File: config.mk
export PLATFORM = ihp-sg13g2
export DESIGN_NAME = kmer_hash_engine
export DESIGN_NICKNAME = d
export VERILOG_FILES = /design/src/rtl/lsh_pkg.sv /design/src/rtl/kmer_hash.sv /design/src/rtl/kmer_hash_engine.sv
export SDC_FILE = /design/constraint.sdc
export NUM_CORES = 1
export LEC_CHECK = 0
export BUFFER_PORTS_ARGS = -buffer_cell sg13g2_buf_2
export CORE_ASPECT_RATIO = 0.5
export CORE_MARGIN = 30
export CORE_UTILIZATION = 35
export DETAILED_ROUTE_END_ITERATION = 10
export GPL_TIMING_DRIVEN = 1
export HOLD_SLACK_MARGIN = 0.08
export SYNTH_ARGS = -nofsm -noshare
export SYNTH_HDL_FRONTEND = slang
export SYNTH_SLANG_ARGS = --single-unit
export TNS_END_PERCENT = 30
File: constraint.sdc
create_clock -name clk_i -period 3.69 [get_ports clk_i]
set_input_delay 0.1845 -clock clk_i [delete_from_list [all_inputs] [get_ports clk_i]]
set_output_delay 0.1845 -clock clk_i [all_outputs]
set_load 0.005 [all_outputs]
File: src/rtl/lsh_pkg.sv
// rtl/lsh_pkg.sv - shared types and constants for the k-mer hashing / LSH path
package lsh_pkg;

    typedef logic [1:0] base_t;

    localparam logic [31:0] HASH_MULT = 32'h9E3779B1;

    typedef enum logic [1:0] {
        IDLE,
        RUN,
        DRAIN
    } state_t;

endpackage

File: src/rtl/kmer_hash.sv
// rtl/kmer_hash.sv - combinational multiplicative hash of one packed k-mer
// h = top HASH_BITS of (kmer * HASH_MULT) mod 2^(2*KMER_SIZE)
module kmer_hash
    import lsh_pkg::*;
#(
    parameter int KMER_SIZE = 16,
    parameter int HASH_BITS = 16
) (
    input  logic [2*KMER_SIZE-1:0] kmer_i,
    output logic [HASH_BITS-1:0]   hash_o
);

    localparam int KW = 2 * KMER_SIZE;
    localparam logic [KW-1:0] MULT = KW'(HASH_MULT);

    // The product is taken modulo 2^KW by its self-determined width before the shift.
    assign hash_o = HASH_BITS'((kmer_i * MULT) >> (KW - HASH_BITS));

endmodule

File: src/rtl/kmer_hash_engine.sv
// rtl/kmer_hash_engine.sv - walks every k-mer of a captured window, one hash per valid/ready beat
module kmer_hash_engine
    import lsh_pkg::*;
#(
    parameter int WINDOW_SIZE = 128,
    parameter int KMER_SIZE   = 16,
    parameter int HASH_BITS   = 16,
    parameter int WINDOW_ID_W = 1,
    localparam int NUM_KMERS  = WINDOW_SIZE - KMER_SIZE + 1,
    localparam int IDX_W      = (NUM_KMERS > 1) ? $clog2(NUM_KMERS) : 1
) (
    input  logic                   clk_i,
    input  logic                   rst_i,
    input  base_t                  window_i [0:WINDOW_SIZE-1],
    input  logic [WINDOW_ID_W-1:0] window_id_i,
    input  logic                   is_insert_i,
    input  logic                   ready_for_hashing_i,
    input  logic                   window_reset_i,
    output logic                   window_ready_o,
    output logic                   hashing_is_done_o,
    output logic                   hash_valid_o,
    input  logic                   hash_ready_i,
    output logic [HASH_BITS-1:0]   hash_value_o,
    output logic [IDX_W-1:0]       hash_kmer_idx_o,
    output logic [WINDOW_ID_W-1:0] hash_window_id_o,
    output logic                   hash_is_insert_o
);

    localparam int KW = 2 * KMER_SIZE;
    localparam int WW = 2 * WINDOW_SIZE;
    localparam logic [IDX_W-1:0] LAST_IDX = IDX_W'(NUM_KMERS - 1);

    state_t                 state_q;
    logic [KW-1:0]          kmer_q;
    logic [WW-1:0]          tail_q;
    logic [IDX_W-1:0]       idx_q;
    logic [WINDOW_ID_W-1:0] id_q;
    logic                   ins_q;

    logic                   window_ready_q;
    logic                   done_q;
    logic                   valid_q;
    logic [HASH_BITS-1:0]   hash_q;
    logic [IDX_W-1:0]       out_idx_q;
    logic [WINDOW_ID_W-1:0] out_id_q;
    logic                   out_ins_q;

    logic [WW-1:0]          win_flat;
    logic [KW-1:0]          kmer_d;
    logic [HASH_BITS-1:0]   hash_d;
    logic                   issue;

    // window[0] lands in the MSBs so the first KW bits are k-mer 0.
    always_comb begin
        win_flat = '0;
        for (int j = 0; j < WINDOW_SIZE; j++) begin
            win_flat[WW-1-2*j -: 2] = window_i[j];
        end
    end

    // tail_q holds the not-yet-consumed bases, MSB-aligned; zeros once exhausted.
    assign kmer_d = (kmer_q << 2) | KW'(tail_q[WW-1 -: 2]);
    assign issue  = (state_q == RUN) && (!valid_q || hash_ready_i);

    kmer_hash #(
        .KMER_SIZE (KMER_SIZE),
        .HASH_BITS (HASH_BITS)
    ) u_kmer_hash (
        .kmer_i (kmer_q),
        .hash_o (hash_d)
    );

    always_ff @(posedge clk_i) begin
        if (rst_i) begin
            state_q        <= IDLE;
            kmer_q         <= '0;
            tail_q         <= '0;
            idx_q          <= '0;
            id_q           <= '0;
            ins_q          <= 1'b0;
            window_ready_q <= 1'b0;
            done_q         <= 1'b0;
            valid_q        <= 1'b0;
            hash_q         <= '0;
            out_idx_q      <= '0;
            out_id_q       <= '0;
            out_ins_q      <= 1'b0;
        end else begin
            done_q <= 1'b0;
            if (window_reset_i) begin
                state_q <= IDLE;
                valid_q <= 1'b0;
            end else begin
                case (state_q)
                    IDLE: begin
                        window_ready_q <= 1'b1;
                        if (ready_for_hashing_i && window_ready_q) begin
                            kmer_q         <= win_flat[WW-1 -: KW];
                            tail_q         <= win_flat << KW;
                            idx_q          <= '0;
                            id_q           <= window_id_i;
                            ins_q          <= is_insert_i;
                            window_ready_q <= 1'b0;
                            state_q        <= RUN;
                        end
                    end
                    RUN: begin
                        if (issue) begin
                            hash_q    <= hash_d;
                            out_idx_q <= idx_q;
                            out_id_q  <= id_q;
                            out_ins_q <= ins_q;
                            valid_q   <= 1'b1;
                            kmer_q    <= kmer_d;
                            tail_q    <= tail_q << 2;
                            idx_q     <= idx_q + IDX_W'(1);
                            if (idx_q == LAST_IDX) begin
                                state_q <= DRAIN;
                            end
                        end
                    end
                    DRAIN: begin
                        if (valid_q && hash_ready_i) begin
                            valid_q <= 1'b0;
                            done_q  <= 1'b1;
                            state_q <= IDLE;
                        end
                    end
                    default: state_q <= IDLE;
                endcase
            end
        end
    end

    assign window_ready_o    = window_ready_q;
    assign hashing_is_done_o = done_q;
    assign hash_valid_o      = valid_q;
    assign hash_value_o      = hash_q;
    assign hash_kmer_idx_o   = out_idx_q;
    assign hash_window_id_o  = out_id_q;
    assign hash_is_insert_o  = out_ins_q;

endmodule

# Word level (Yosys, flattened, before mapping)
# Index checks and enable logic that the tools add are counted.
[totals]
register_bits = 327
mem_bits_rw = 0
latchBits = 0
out_inout_bits = 28
n_memories = 0
inputBits = 263
elab_cells = 60
romBits = 0
[op_classes]
n_addsub = 1
multipliers = 1
eq_ne = 7
div = 0
shifts = 0
n_reduce_logical = 16
n_mux = 19
n_lt_le_gt_ge = 0
n_bitwise = 3
[op_table]
columns = ["op", "count"]
rows = [
  ["two-way mux 256 bit", 2],
  ["one-hot mux 256 bit (2 select lines)", 1],
  ["two-way mux 32 bit", 2],
  ["one-hot mux 32 bit (2 select lines)", 1],
  ["multiplier 32 x 32 -> 32 bit (second input constant)", 1],
  ["bitwise OR 32 x 2 -> 32 bit", 1],
  ["two-way mux 7 bit", 2],
  ["one-hot mux 7 bit (2 select lines)", 1],
  ["AND reduction 3 bit", 3],
  ["two-way mux 2 bit", 4],
  ["AND reduction 4 bit", 2],
  ["adder 7 x 1 -> 7 bit (second input constant)", 1],
  ["equality test 7 bit (second input constant)", 1],
  ["!= test 2 bit (second input constant)", 3],
  ["one-hot mux 2 bit (3 select lines)", 1],
  ["two-way mux 1 bit", 4],
  ["nonzero test 2 bit", 2],
  ["logical AND 1 bit", 3],
  ["OR reduction 3 bit", 1],
  ["equality test 2 x 1 -> 1 bit (second input constant)", 1],
  ["equality test 2 bit (second input constant)", 1],
  ["logical NOT 2 bit", 1],
  ["!= test 2 x 1 -> 1 bit (second input constant)", 1],
  ["inverter 1 bit", 2],
  ["other kinds (5)", 5],
]

# Longest topological paths before layout
# Gate-level depths: netlist of run 1.
[depth]
ltp_word = 5
ltp_mapped = 33
depth_no_buf = 21

# By module
# Synthesis of run 1 repeated with hierarchy kept, for this count alone.
[hier_totals]
cells_unflattened = 4052
area_unflattened_um2 = 55447.5
[modules_own_cells]
columns = ["mod", "n_inst", "cells_per_inst", "area_per_inst_um2", "seq_area_each_um2"]
rows = [
  ["kmer_hash_engine", 1, 1668, 30302.3, 14451.7],
  ["kmer_hash", 1, 2384, 25145.2, 0.0],
]

# Worst setup path after synthesis of run 1
# OpenSTA, ideal clock, no wires.
[synth_path]
path_kind = "register -> register"
startpoint = "register kmer_q[4]"
endpoint = "register hash_q[15], in the netlist hash_value_o[15]"
t_arrival_ps = 3499
n_path_buf = 8
path_stages_with_launch = 30
required_ps = 3551
slack_ps = 52
setup_time_ps = 139
synth_period_minus_slack_ps = 3638
cell_sequence = "dfrbpq_1 > buf_8 > buf_16 > or3_1 > a21o_1 > a21o_1 > buf_2 > and4_1 > nor4_2 > xor2_1 > or3_1 > buf_2 > nand3_1 > buf_2 > a21o_1 > buf_2 > and4_1 > nor4_1 > a221oi_1 > a22oi_1 > buf_4 > a21oi_1 > a21o_1 > a221oi_1 > a22oi_1 > buf_4 > or4_1 > nand3_1 > mux2_1 > a221oi_1"
[synth_between]
elab_chain_cells = 1
[synth_rtl]
columns = ["item", "line_no", "rtl"]
rows = [
  ["from (decl)", "kmer_hash_engine.sv:34", "logic [KW-1:0] kmer_q;"],
  ["from (signal assigned)", "kmer_hash_engine.sv:98", "kmer_q <= win_flat[WW-1 -: KW];"],
  ["from (signal assigned)", "kmer_hash_engine.sv:114", "kmer_q <= kmer_d;"],
  ["multiplier 32 x 32 -> 32 bit", "kmer_hash.sv:17", "assign hash_o = HASH_BITS'((kmer_i * MULT) >> (KW - HASH_BITS));"],
  ["to (signal assigned)", "kmer_hash_engine.sv:109", "hash_q <= hash_d;"],
  ["to (decl)", "kmer_hash_engine.sv:43", "logic [HASH_BITS-1:0] hash_q;"],
]
# No other way between the ends.
# A chain may end at the register's enable or synchronous reset.

# Worst setup path in the final report of run 1
[layout_path]
startpoint = "register kmer_q[6]"
endpoint = "register hash_q[14], in the netlist hash_value_o[14]"
# The elaborated chain is that of the path after synthesis.

==> results of run 1 <==
[worst min-delay path: stages]
cell and delay [ns]:
buf_2 0.06, nand2_1 0.03, o21ai_1 0.05, nor2_1 0.06, nor3_1 0.04
[metal layers]
| metal | vias up | track usage | share of wire |
|---|---|---|---|
| Metal4 | 24 | 0.00506 | 0.072 |
| Metal3 | 1387 | 0.120 | 0.37 |
| Metal2 | 15400 | 0.242 | 0.56 |
| Metal1 | 17000 | - | - |
| Metal5 | - | 0 | 0.0014 |
[synthesized netlist by cell type (all sizes together)]
master  instances  area (um^2)
nor2          768         5590
buf           456         4600
xnor2         383         5560
nor3          330         3030
dfrbpq        295        14500
mux2          288         5230
nand2         278         2030
o21ai         249         2260
a21oi         248         2270
xor2          118         1710
nand3          94          853
a21o           89         1130
and2           77          699
nor2b          76          708
nand2b         64          581
a22oi          56          608
inv            53          294
a221oi         51          740
or2            45          408
or3            35          445
and3           30          381
nand4          28          305
nor4           27          305
nand3b         22          279
and4           17          247
or4             9          131
mux4            1         38.1
tiehi           1         7.26
[power by group]
part           internal, uW  total (uW)  switching, uW
Sequential             4650        4760            110
Combinational          4040        8480           4440
Clock                  1930        2950           1010
[cell type report]
class	instances	area [um^2]	area share
multi-input combinational	3383	35800	0.521
sequential	295	14500	0.211
timing repair buffer	1590	13700	0.200
clock buffer	49	2220	0.0324
tie	295	2140	0.0312
inverter	53	298	0.00433
clock inverter	1	5.44	0.0000793
[cells by family after synthesis]
| logic type | count (synthesis) | synth area share |
|---|---|---|
| AO/OA/AOI/OAI | 693 | 0.128 |
| AND/OR/NAND/NOR | 1900 | 0.291 |
| flip-flops | 295 | 0.263 |
| buffers and inverters | 509 | 0.0892 |
| XOR/XNOR | 501 | 0.132 |
| multiplexers | 289 | 0.0959 |
| other | 1 | 0.000132 |
[per-stage QoR]
step           total power, uW  instances  cell area [um^2]
6_report                 16200       5666             68700
5_1_grt                  17200       5666             68700
4_1_cts                  16100       5630             68000
3_5_place_dp             13000       5512             65100
3_3_place_gp             12700       5512             65100
2_1_floorplan            10100       4482             57000
[flip-flops by register name, indices dropped and copies added, names as in the netlist, 2 cells and up]
signal           flops
hash_kmer_idx_o      7
hash_value_o        16
idx_q                7
kmer_q              32
state_q              2
tail_q             224
[what timing repair did]
action	CTS	global route
pin swaps	52	88
resized for setup	43	68
hold buffers	5	0
hold endpoints to repair	5	0
endpoints found under the setup margin	8	12
setup buffers	64	68
[path summary, 6_finish.rpt]
path                      startpoint                 end  slack [ns]  cells past startpoint
setup / recovery           kmer_q[6]    hash_value_o[14]       -0.23                     28
hold / removal         window_i[243]          kmer_q[19]        0.17                      5
setup reg to reg           kmer_q[6]    hash_value_o[14]       -0.23                     28
hold reg to reg   hash_kmer_idx_o[4]  hash_kmer_idx_o[4]        0.30                      2
==> metrics.md, run 1 <==
| Metric | Value |
|---|---|
| Status | complete, but fails checks |
| Violated checks | negative setup slack |
| Die Footprint | 0.211 mm^2 |
| Crit Path Class | flip-flop to flip-flop |
| Largest net degree at the start of global routing | 9 |
| Critical Path End Type | flip-flop |
| Hold WS | 0.174 ns |
| Dpl hpwl | 127000 um |
| PortBufs | 290 |
| CP delay by family, top | simple AND/OR/NAND/NOR gates |
| Vias/cell | 5.95 |
| Critical Path AT | 4.08 ns |
| Final Net Count | 5927 |
| CTS Buf Count | 46 |
| Global placer's final weighted congestion | 0.513 |
| Core ar. | 0.157 mm^2 |
| Metal4 routed WL | 10800 um |
| Fin util | 0.439 |
| Share of cells above drive strength 1 | 0.120 |
| Post-synthesis cell type count | 39 |
| Fin worst setup slack | -0.231 ns |
| Max Slew Vio Count | 0 |
| Diode count | 0 |
| Max-fanout violation count | 0 |
| Clk root buf | buf_16 |
| Sink Count | 295 |
| Vias | 33.7k |
| Final-layout fill cell count | 9798 |
| Avg Synthesized Cell Area | 13.1 um^2 |
| Worst path required time | 3.85 ns |
| Warnings, synthesis | 1 |
| TAP cells | 0 |
| Cell leakage power | 5.84 uW |
| Vias in the first global route | 32.4k |
| RSZ-0062 raised after global routing | yes |
| Dpl ws | -0.312 ns |
| Max VDD drop | 16.9 mV |
| Antenna viol nets, final | 0 |
| Mapped Cells | 4188 |
| First-pass GRT wire length | 226000 um |
| Final WL | 151000 um |
| Crit path max fanout | 6 |
| Bufs and invs on worst path | 7 |
| Tightest Pin Transition | 0.424 ns |
| WL Metal3 | 55400 um |
| Synthesis-stage register bit count | 295 |
| Die Wd | 620 um |
| Drt wl/cell | 26.6 um |
| Clk buf depth | 3 |
| Most frequent CP cell | nand3_1 |
| PwrDens | 236 mW/mm^2 |
| Most frequent cells in the layout | buf_1 (1039), nor2_1 (760), buf_2 (453) |
| Clock Latency Late Sink | 0.28 ns |
| Slowest library cell on the worst path | dfrbpq_2 |
| Site Rows | 74 |
| Area Overhead vs Synth | 25.1% |
| Clock slew at reported path FFs | 0.03 ns |
| Final min period | 3.92 ns |
| Starting DRT DRC Count | 2406 |
| Most common cell after layout, fill and taps aside | buf_1 |
| WL Metal2 | 84200 um |
| FMAX | 255 MHz |
| # DRC | 0 |
| Initial antenna violation count | 0 |
| Relative slew slack | 0.831 |
| Seq/Total Area, Yosys | 0.263 |
| Worst hold path type | input port to flip-flop |
| H-tree levels | 3 |
| Aggregate global routing overflow | 0 |
| TNS Setup | -0.858 ns |
| 1st-pass router iterations | 5 |
| Fin crit share | 1.06 |
| Worst path max stage delay | 0.25 ns |
| Initial core utilization | 0.351 |
| Fin. Hold Viols | 0 |
| I/O pin cnt | 291 |
| CTS tree | built |
| Skew final | 0.00723 ns |
| Mapped Area | 0.0549 mm^2 |
| Die height | 340 um |
| Max Cap Viol | 0 |
| Final Setup Violations | 8 |
| Worst setup SP type | flip-flop |
| Global-route usage over all layers | 0.0885 |
Note: power is estimated with default switching activity, not from simulation.
==> inputs of run 2 (changes only) <==
CORE_UTILIZATION = 30   (was 35)
==> metrics.md, run 2 (same netlist as run 1, synthesis figures left out) <==
| Metric | Value |
|---|---|
| Status | complete, but fails checks |
| Violated checks | negative setup slack |
| CTS tree | built |
| Diode count | 0 (unchanged) |
| Final min period | 3.99 ns (+0.0736 ns) |
| Most frequent cells in the layout | buf_1 (1116), nor2_1 (761), buf_2 (465) |
| Max-fanout violation count | 0 (unchanged) |
| Post-DP Area | 0.0658 mm^2 (+1.0%) |
| Final Net Count | 6062 (+2.3%) |
| Clock slew at reported path FFs | 0.03 ns (about the same) |
| R2R setup slack | -0.30 ns (-0.07 ns) |
| Aggregate global routing overflow | 0 (unchanged) |
| 1st-pass router iterations | 7 (+2) |
| Bufs and invs on worst path | 6 (-1) |
| I/O pin cnt | 291 (unchanged) |
| Die Wd | 665 um (+7.2%) |
| Slowest library cell on the worst path | dfrbpq_2 |
| Cell leakage power | 7.23 uW (+24%) |
| Worst setup SP type | flip-flop |
| Worst path max stage delay | 0.23 ns (-0.02 ns) |
| Max Slew Vio Count | 0 (unchanged) |
| Vias | 32.8k (-2.8%) |
| Worst path required time | 3.83 ns (-0.02 ns) |
| Clk root buf | buf_16 |
| Starting DRT DRC Count | 1856 (-23%) |
| CP delay by family, top | compound AO/OA/AOI/OAI gates |
| TAP cells | 0 (unchanged) |
| Die Footprint | 0.241 mm^2 (+14%) |
| Global-route usage over all layers | 0.0751 (-0.0133) |
| PortBufs | 290 (unchanged) |
| PnR Total Power | 16300 uW (+0.62%) |
| CP Depth | 27 (-3.6%) |
| WHS Path Cells | 5 (unchanged) |
| Clk buf depth | 3 (unchanged) |
| Crit path max fanout | 7 (+1) |
| Critical Path End Type | flip-flop |
| RSZ-0062 raised after global routing | yes |
| Setup crit end | hash_value_o[15] |
| Vias in the first global route | 32.1k (-0.90%) |
| Cell total after placement | 5591 (+1.4%) |
| Largest net degree at the start of global routing | 9 (unchanged) |
| Layout Cells excl Fill | 5801 (+2.4%) |
| TNS Setup | -1.38 ns (-0.520 ns) |
| # DRC | 0 (unchanged) |
| Relative slew slack | 0.875 (+0.0440) |
| Design area | 0.0702 mm^2 (+2.3%) |
| Site Rows | 79 (+6.8%) |
| CTS Buf Count | 46 (unchanged) |
| Max FFs per register | 224 (unchanged) |
| Initial antenna violation count | 0 (unchanged) |
| Max VDD drop | 27.4 mV (+63%) |
| Dpl hpwl | 122000 um (-4.0%) |
| Final Setup Violations | 8 (unchanged) |
| Area Overhead vs Synth | 28.0% |
| Critical Path AT | 4.14 ns (+0.06 ns) |
| Initial core utilization | 0.304 (-0.0465) |
| Final WL | 147000 um (-2.5%) |
| Fin crit share | 1.08 (+0.0199) |
| Antenna viol nets, final | 0 (unchanged) |
| Fin. Hold Viols | 0 (unchanged) |
| Worst r2r path cells | 27 (-3.6%) |
| PwrDens | 232 mW/mm^2 (-1.6%) |
| H-tree levels | 3 (unchanged) |
| First-pass GRT wire length | 218000 um (-3.7%) |
| Share of cells above drive strength 1 | 0.124 (+0.00393) |
| Vias/cell | 5.65 (-5.1%) |
| Crit Path Class | flip-flop to flip-flop |
| Die height | 362 um (+6.6%) |
| Global placer's final weighted congestion | 0.518 (+1.1%) |
| Sink Count | 295 (unchanged) |
| Core ar. | 0.180 mm^2 (+15%) |
| Most common cell after layout, fill and taps aside | buf_1 |
| Clock Latency Late Sink | 0.29 ns (about the same) |
| R2R Path Start | kmer_q[5] |
| Fin worst setup slack | -0.304 ns (-0.0736 ns) |
| Skew final | 0.0205 ns (+0.0132 ns) |
| Max Cap Viol | 0 (unchanged) |
| Worst hold path type | input port to flip-flop |
| R2R Path End | hash_value_o[15] |
| Beginning of the critical path | kmer_q[5] |
| Most flops, register | tail_q |
| Drt wl/cell | 25.3 um (-4.8%) |
| Tightest Pin Transition | 0.313 ns (-0.110 ns) |
| FMAX | 250 MHz (-1.8%) |
-- run 2: timing repair --
item,CTS,global route
setup buffers,76,47
pin swaps,93,104
endpoints found under the setup margin,8,11
gates resized for setup,73,62
hold endpoints to repair,5,41
hold buffers,5,41
-- run 2: worst min path at each step --
| stage | from | end | slack (ns) |
|---|---|---|---|
| 2_1_floorplan | ins_q | hash_is_insert_o | 0.27 |
| 4_1_cts | window_i[239] | kmer_q[15] | 0.09 |
| 5_1_grt | window_i[51] | tail_q[83] | 0.08 |
| 3_3_place_gp | hash_value_o[6] | hash_value_o[6] | 0.28 |
| 3_5_place_dp | hash_value_o[0] | hash_value_o[0] | 0.29 |
| 6_report | window_i[239] | kmer_q[15] | 0.17 |
-- run 2: report_power, final --
group,switching (uW),internal [uW],total [uW]
clock,1030,1930,2970
combinational,4410,4160,8580
sequential,99.8,4650,4750
-- run 2: area by class of cell --
| cell class | count | area, um^2 |
|---|---|---|
| Clock buffer | 49 | 2220 |
| Inverter | 53 | 296 |
| Multi-Input combinational cell | 3383 | 35900 |
| Fill cell | 11700 | 110000 |
| Timing Repair Buffer | 1725 | 15200 |
| Clock inverter | 1 | 5.44 |
| Sequential cell | 295 | 14500 |
| Tie cell | 295 | 2140 |
-- run 2: layer usage --
metal / wire, um / GRT usage / up-vias
Metal3: 60600 / 0.115 / 874
Metal5: 47 / 0 / -
Metal2: 79300 / 0.190 / 14700
Metal1: - / - / 17200
Metal4: 6880 / 0.00308 / 10
-- run 2: per-stage QoR --
step | utilization | worst slack (ns) | hold slack, ns
5_1_grt | 0.389 | -0.520 | 0.0798
3_3_place_gp | 0.364 | -0.414 | 0.284
3_5_place_dp | 0.364 | -0.443 | 0.285
2_1_floorplan | - | 0.0519 | 0.273
4_1_cts | 0.382 | -0.144 | 0.0865
6_report | 0.389 | -0.304 | 0.167
-- run 2: tightest hold or removal path: stages --
cell and delay [ns]:
buf_2 0.06, nand2_1 0.03, o21ai_1 0.04, nor2_1 0.05
nor3_1 0.04
==> inputs of run 3 (changes only) <==
BUFFER_PORTS_ARGS = unset   (was -buffer_cell sg13g2_buf_2)
DONT_BUFFER_PORTS = 1   (was unset)
==> metrics.md, run 3 (same netlist as run 1, synthesis figures left out) <==
| Metric | Value |
|---|---|
| Most common cell after layout, fill and taps aside | buf_1 |
| PwrDens | 233 mW/mm^2 (+0.62%) |
| Internal Power | 10700 uW (-0.72%) |
| Final Net Count | 5873 (-3.1%) |
| WHS Path Cells | 1 (-4) |
| Violated checks | negative setup slack |
| Die height | 362 um (unchanged) |
| PortBufs | 0 (-100%) |
| Initial antenna violation count | 1 (+1) |
| CP delay by family, top | simple AND/OR/NAND/NOR gates |
| Final min period | 3.97 ns (-0.0244 ns) |
| Max VDD drop | 16.9 mV (-38%) |
| Clk pwr share | 0.183 (about the same) |
| Max FFs per register | 224 (unchanged) |
| Final Setup Violations | 7 (-1) |
| Cell leakage power | 7.33 uW (+1.3%) |
| Combinational share of power | 0.525 (about the same) |
| Aggregate global routing overflow | 0 (unchanged) |
| R2R Path Start | kmer_q[2] |
| Dpl hpwl | 123000 um (+1.5%) |
| # DRC | 0 (unchanged) |
| I/O pin cnt | 291 (unchanged) |
| Max-fanout violation count | 0 (unchanged) |
| Most flops, register | tail_q |
| Initial core utilization | 0.304 (unchanged) |
| Bufs and invs on worst path | 8 (+2) |
| Global placer's final weighted congestion | 0.558 (+7.6%) |
| Global-route usage over all layers | 0.0795 (+0.00439) |
| Vias | 34.1k (+4.0%) |
| Drt wl/cell | 27.9 um (+10%) |
| Worst setup SP type | flip-flop |
| R2R Path End | hash_value_o[14] |
| Max Cap Viol | 0 (unchanged) |
| H-tree levels | 3 (unchanged) |
| Fin worst setup slack | -0.280 ns (+0.0244 ns) |
| First-pass GRT wire length | 231000 um (+6.1%) |
| Clock slew at reported path FFs | 0.03 ns (about the same) |
| Die Footprint | 0.241 mm^2 (unchanged) |
| Critical Path End Type | flip-flop |
| R2R setup slack | -0.28 ns (+0.02 ns) |
| Share of cells above drive strength 1 | 0.0656 (-0.0582) |
| Core ar. | 0.180 mm^2 (unchanged) |
| Sink Count | 295 (unchanged) |
| Antenna viol nets, final | 0 (unchanged) |
| PnR Total Power | 16300 uW (+0.20%) |
| Critical Path AT | 4.14 ns (about the same) |
| Clk root buf | buf_16 |
| Worst path max stage delay | 0.22 ns (about the same) |
| Status | complete, but fails checks |
| Hold EP | tail_q[62] |
| Switch Pwr | 5650 uW (+2.0%) |
| Sw Ratio | 0.346 (+0.00603) |
| Worst r2r path cells | 29 (+7.4%) |
| Max Slew Vio Count | 0 (unchanged) |
| TNS Setup | -1.08 ns (+0.293 ns) |
| Slowest library cell on the worst path | dfrbpq_2 |
| Fin crit share | 1.08 (-0.00661) |
| Largest net degree at the start of global routing | 274 (+265) |
| Worst hold path type | input port to flip-flop |
| CTS Buf Count | 46 (unchanged) |
| Fin. Hold Viols | 0 (unchanged) |
| Tightest Pin Transition | 0.613 ns (+0.299 ns) |
| Clk buf depth | 3 (unchanged) |
| FMAX | 252 MHz (+0.61%) |
| Site Rows | 79 (unchanged) |
| Worst path required time | 3.86 ns (+0.03 ns) |
| Area Overhead vs Synth | 27.4% |
| Vias in the first global route | 32.6k (+1.7%) |
| Skew final | 0.0119 ns (-0.00855 ns) |
| Die Wd | 665 um (unchanged) |
| Final WL | 157000 um (+6.7%) |
| Most frequent cells in the layout | buf_1 (1030), nor2_1 (764), xnor2_1 (383) |
| Register share of total power | 0.292 (about the same) |
| Crit Path Class | flip-flop to flip-flop |
| Crit path max fanout | 5 (-2) |
| Clock Latency Late Sink | 0.29 ns (about the same) |
| RSZ-0062 raised after global routing | yes |
| 1st-pass router iterations | 5 (-2) |
| Vias/cell | 6.08 (+7.5%) |
| Starting DRT DRC Count | 2466 (+33%) |
| TAP cells | 0 (unchanged) |
| CTS tree | built |
| Hold Startpoint | rst_i |
| Relative slew slack | 0.756 (-0.119) |
## run 3: cell types whose count changed in the layout (fill, tap and decap cells not counted), moves of 5 or more
cell | before | now
a21oi_1 | 221 | 227
a21oi_2 | 27 | 21
buf_1 | 1116 | 1030
buf_2 | 465 | 156
buf_8 | 64 | 56
dfrbpq_1 | 283 | 288
dfrbpq_2 | 12 | 7
dlygate4sd3_1 | 46 | 265
nor4_1 | 18 | 24
nor4_2 | 9 | 3
## run 3: metal layers
metal / wire, um / global-route usage / up-vias
Metal1: - / - / 16900
Metal2: 83500 / 0.207 / 15700
Metal3: 61000 / 0.113 / 1517
Metal4: 12100 / 0.00775 / 28
Metal5: 118 / 0 / -
## run 3: area by class of cell
cell class | instances | area, um^2
Inverter | 53 | 301
Clock inverter | 1 | 5.44
Fill cell | 11400 | 111000
Clock buffer | 49 | 2220
Timing Repair Buffer | 1536 | 15100
Multi-Input combinational cell | 3383 | 35800
Tie cell | 295 | 2140
Antenna cell | 1 | 5.44
Sequential cell | 295 | 14500
## run 3: worst max path at each step
stage / from / cells past startpoint / to / slack (ns)
global route: kmer_q[2] / 32 / hash_value_o[14] / -0.46
detailed placement: kmer_q[7] / 27 / hash_value_o[14] / -0.37
finish: kmer_q[2] / 29 / hash_value_o[14] / -0.28
global placement: kmer_q[2] / 29 / hash_value_o[14] / -0.26
CTS: kmer_q[2] / 28 / hash_value_o[14] / -0.24
floorplan: kmer_q[4] / 29 / hash_value_o[15] / 0.05
## run 3: repair_timing
action / 4_1_cts / 5_1_grt
cloned: 0 / 0
endpoints found under the setup margin: 9 / 14
hold buffers: 234 / 31
hold endpoints to repair: 226 / 31
setup buffers: 26 / 34
gates resized for setup: 35 / 48
pin swaps: 43 / 79
## run 3: through the flow
step / worst slack (ns) / instance area [um^2] / util / std cells / hold WS [ns]
2_1_floorplan: 0.0519 / 57000 / - / 4482 / 0.273
3_3_place_gp: -0.260 / 62600 / 0.347 / 5236 / 0.283
3_5_place_dp: -0.371 / 62600 / 0.347 / 5236 / 0.293
4_1_cts: -0.241 / 68900 / 0.382 / 5546 / 0.0805
5_1_grt: -0.460 / 69900 / 0.388 / 5613 / 0.0804
6_report: -0.280 / 69900 / 0.388 / 5613 / 0.0344
## run 3: power by group through the flow
stage / clock [uW] / combinational (uW) / sequential, uW
2_1_floorplan: 0 / 5360 / 4730
3_3_place_gp: 0 / 7840 / 4790
3_5_place_dp: 0 / 8070 / 4790
4_1_cts: 3010 / 8350 / 4760
5_1_grt: 3140 / 9370 / 4780
6_report: 2990 / 8580 / 4760
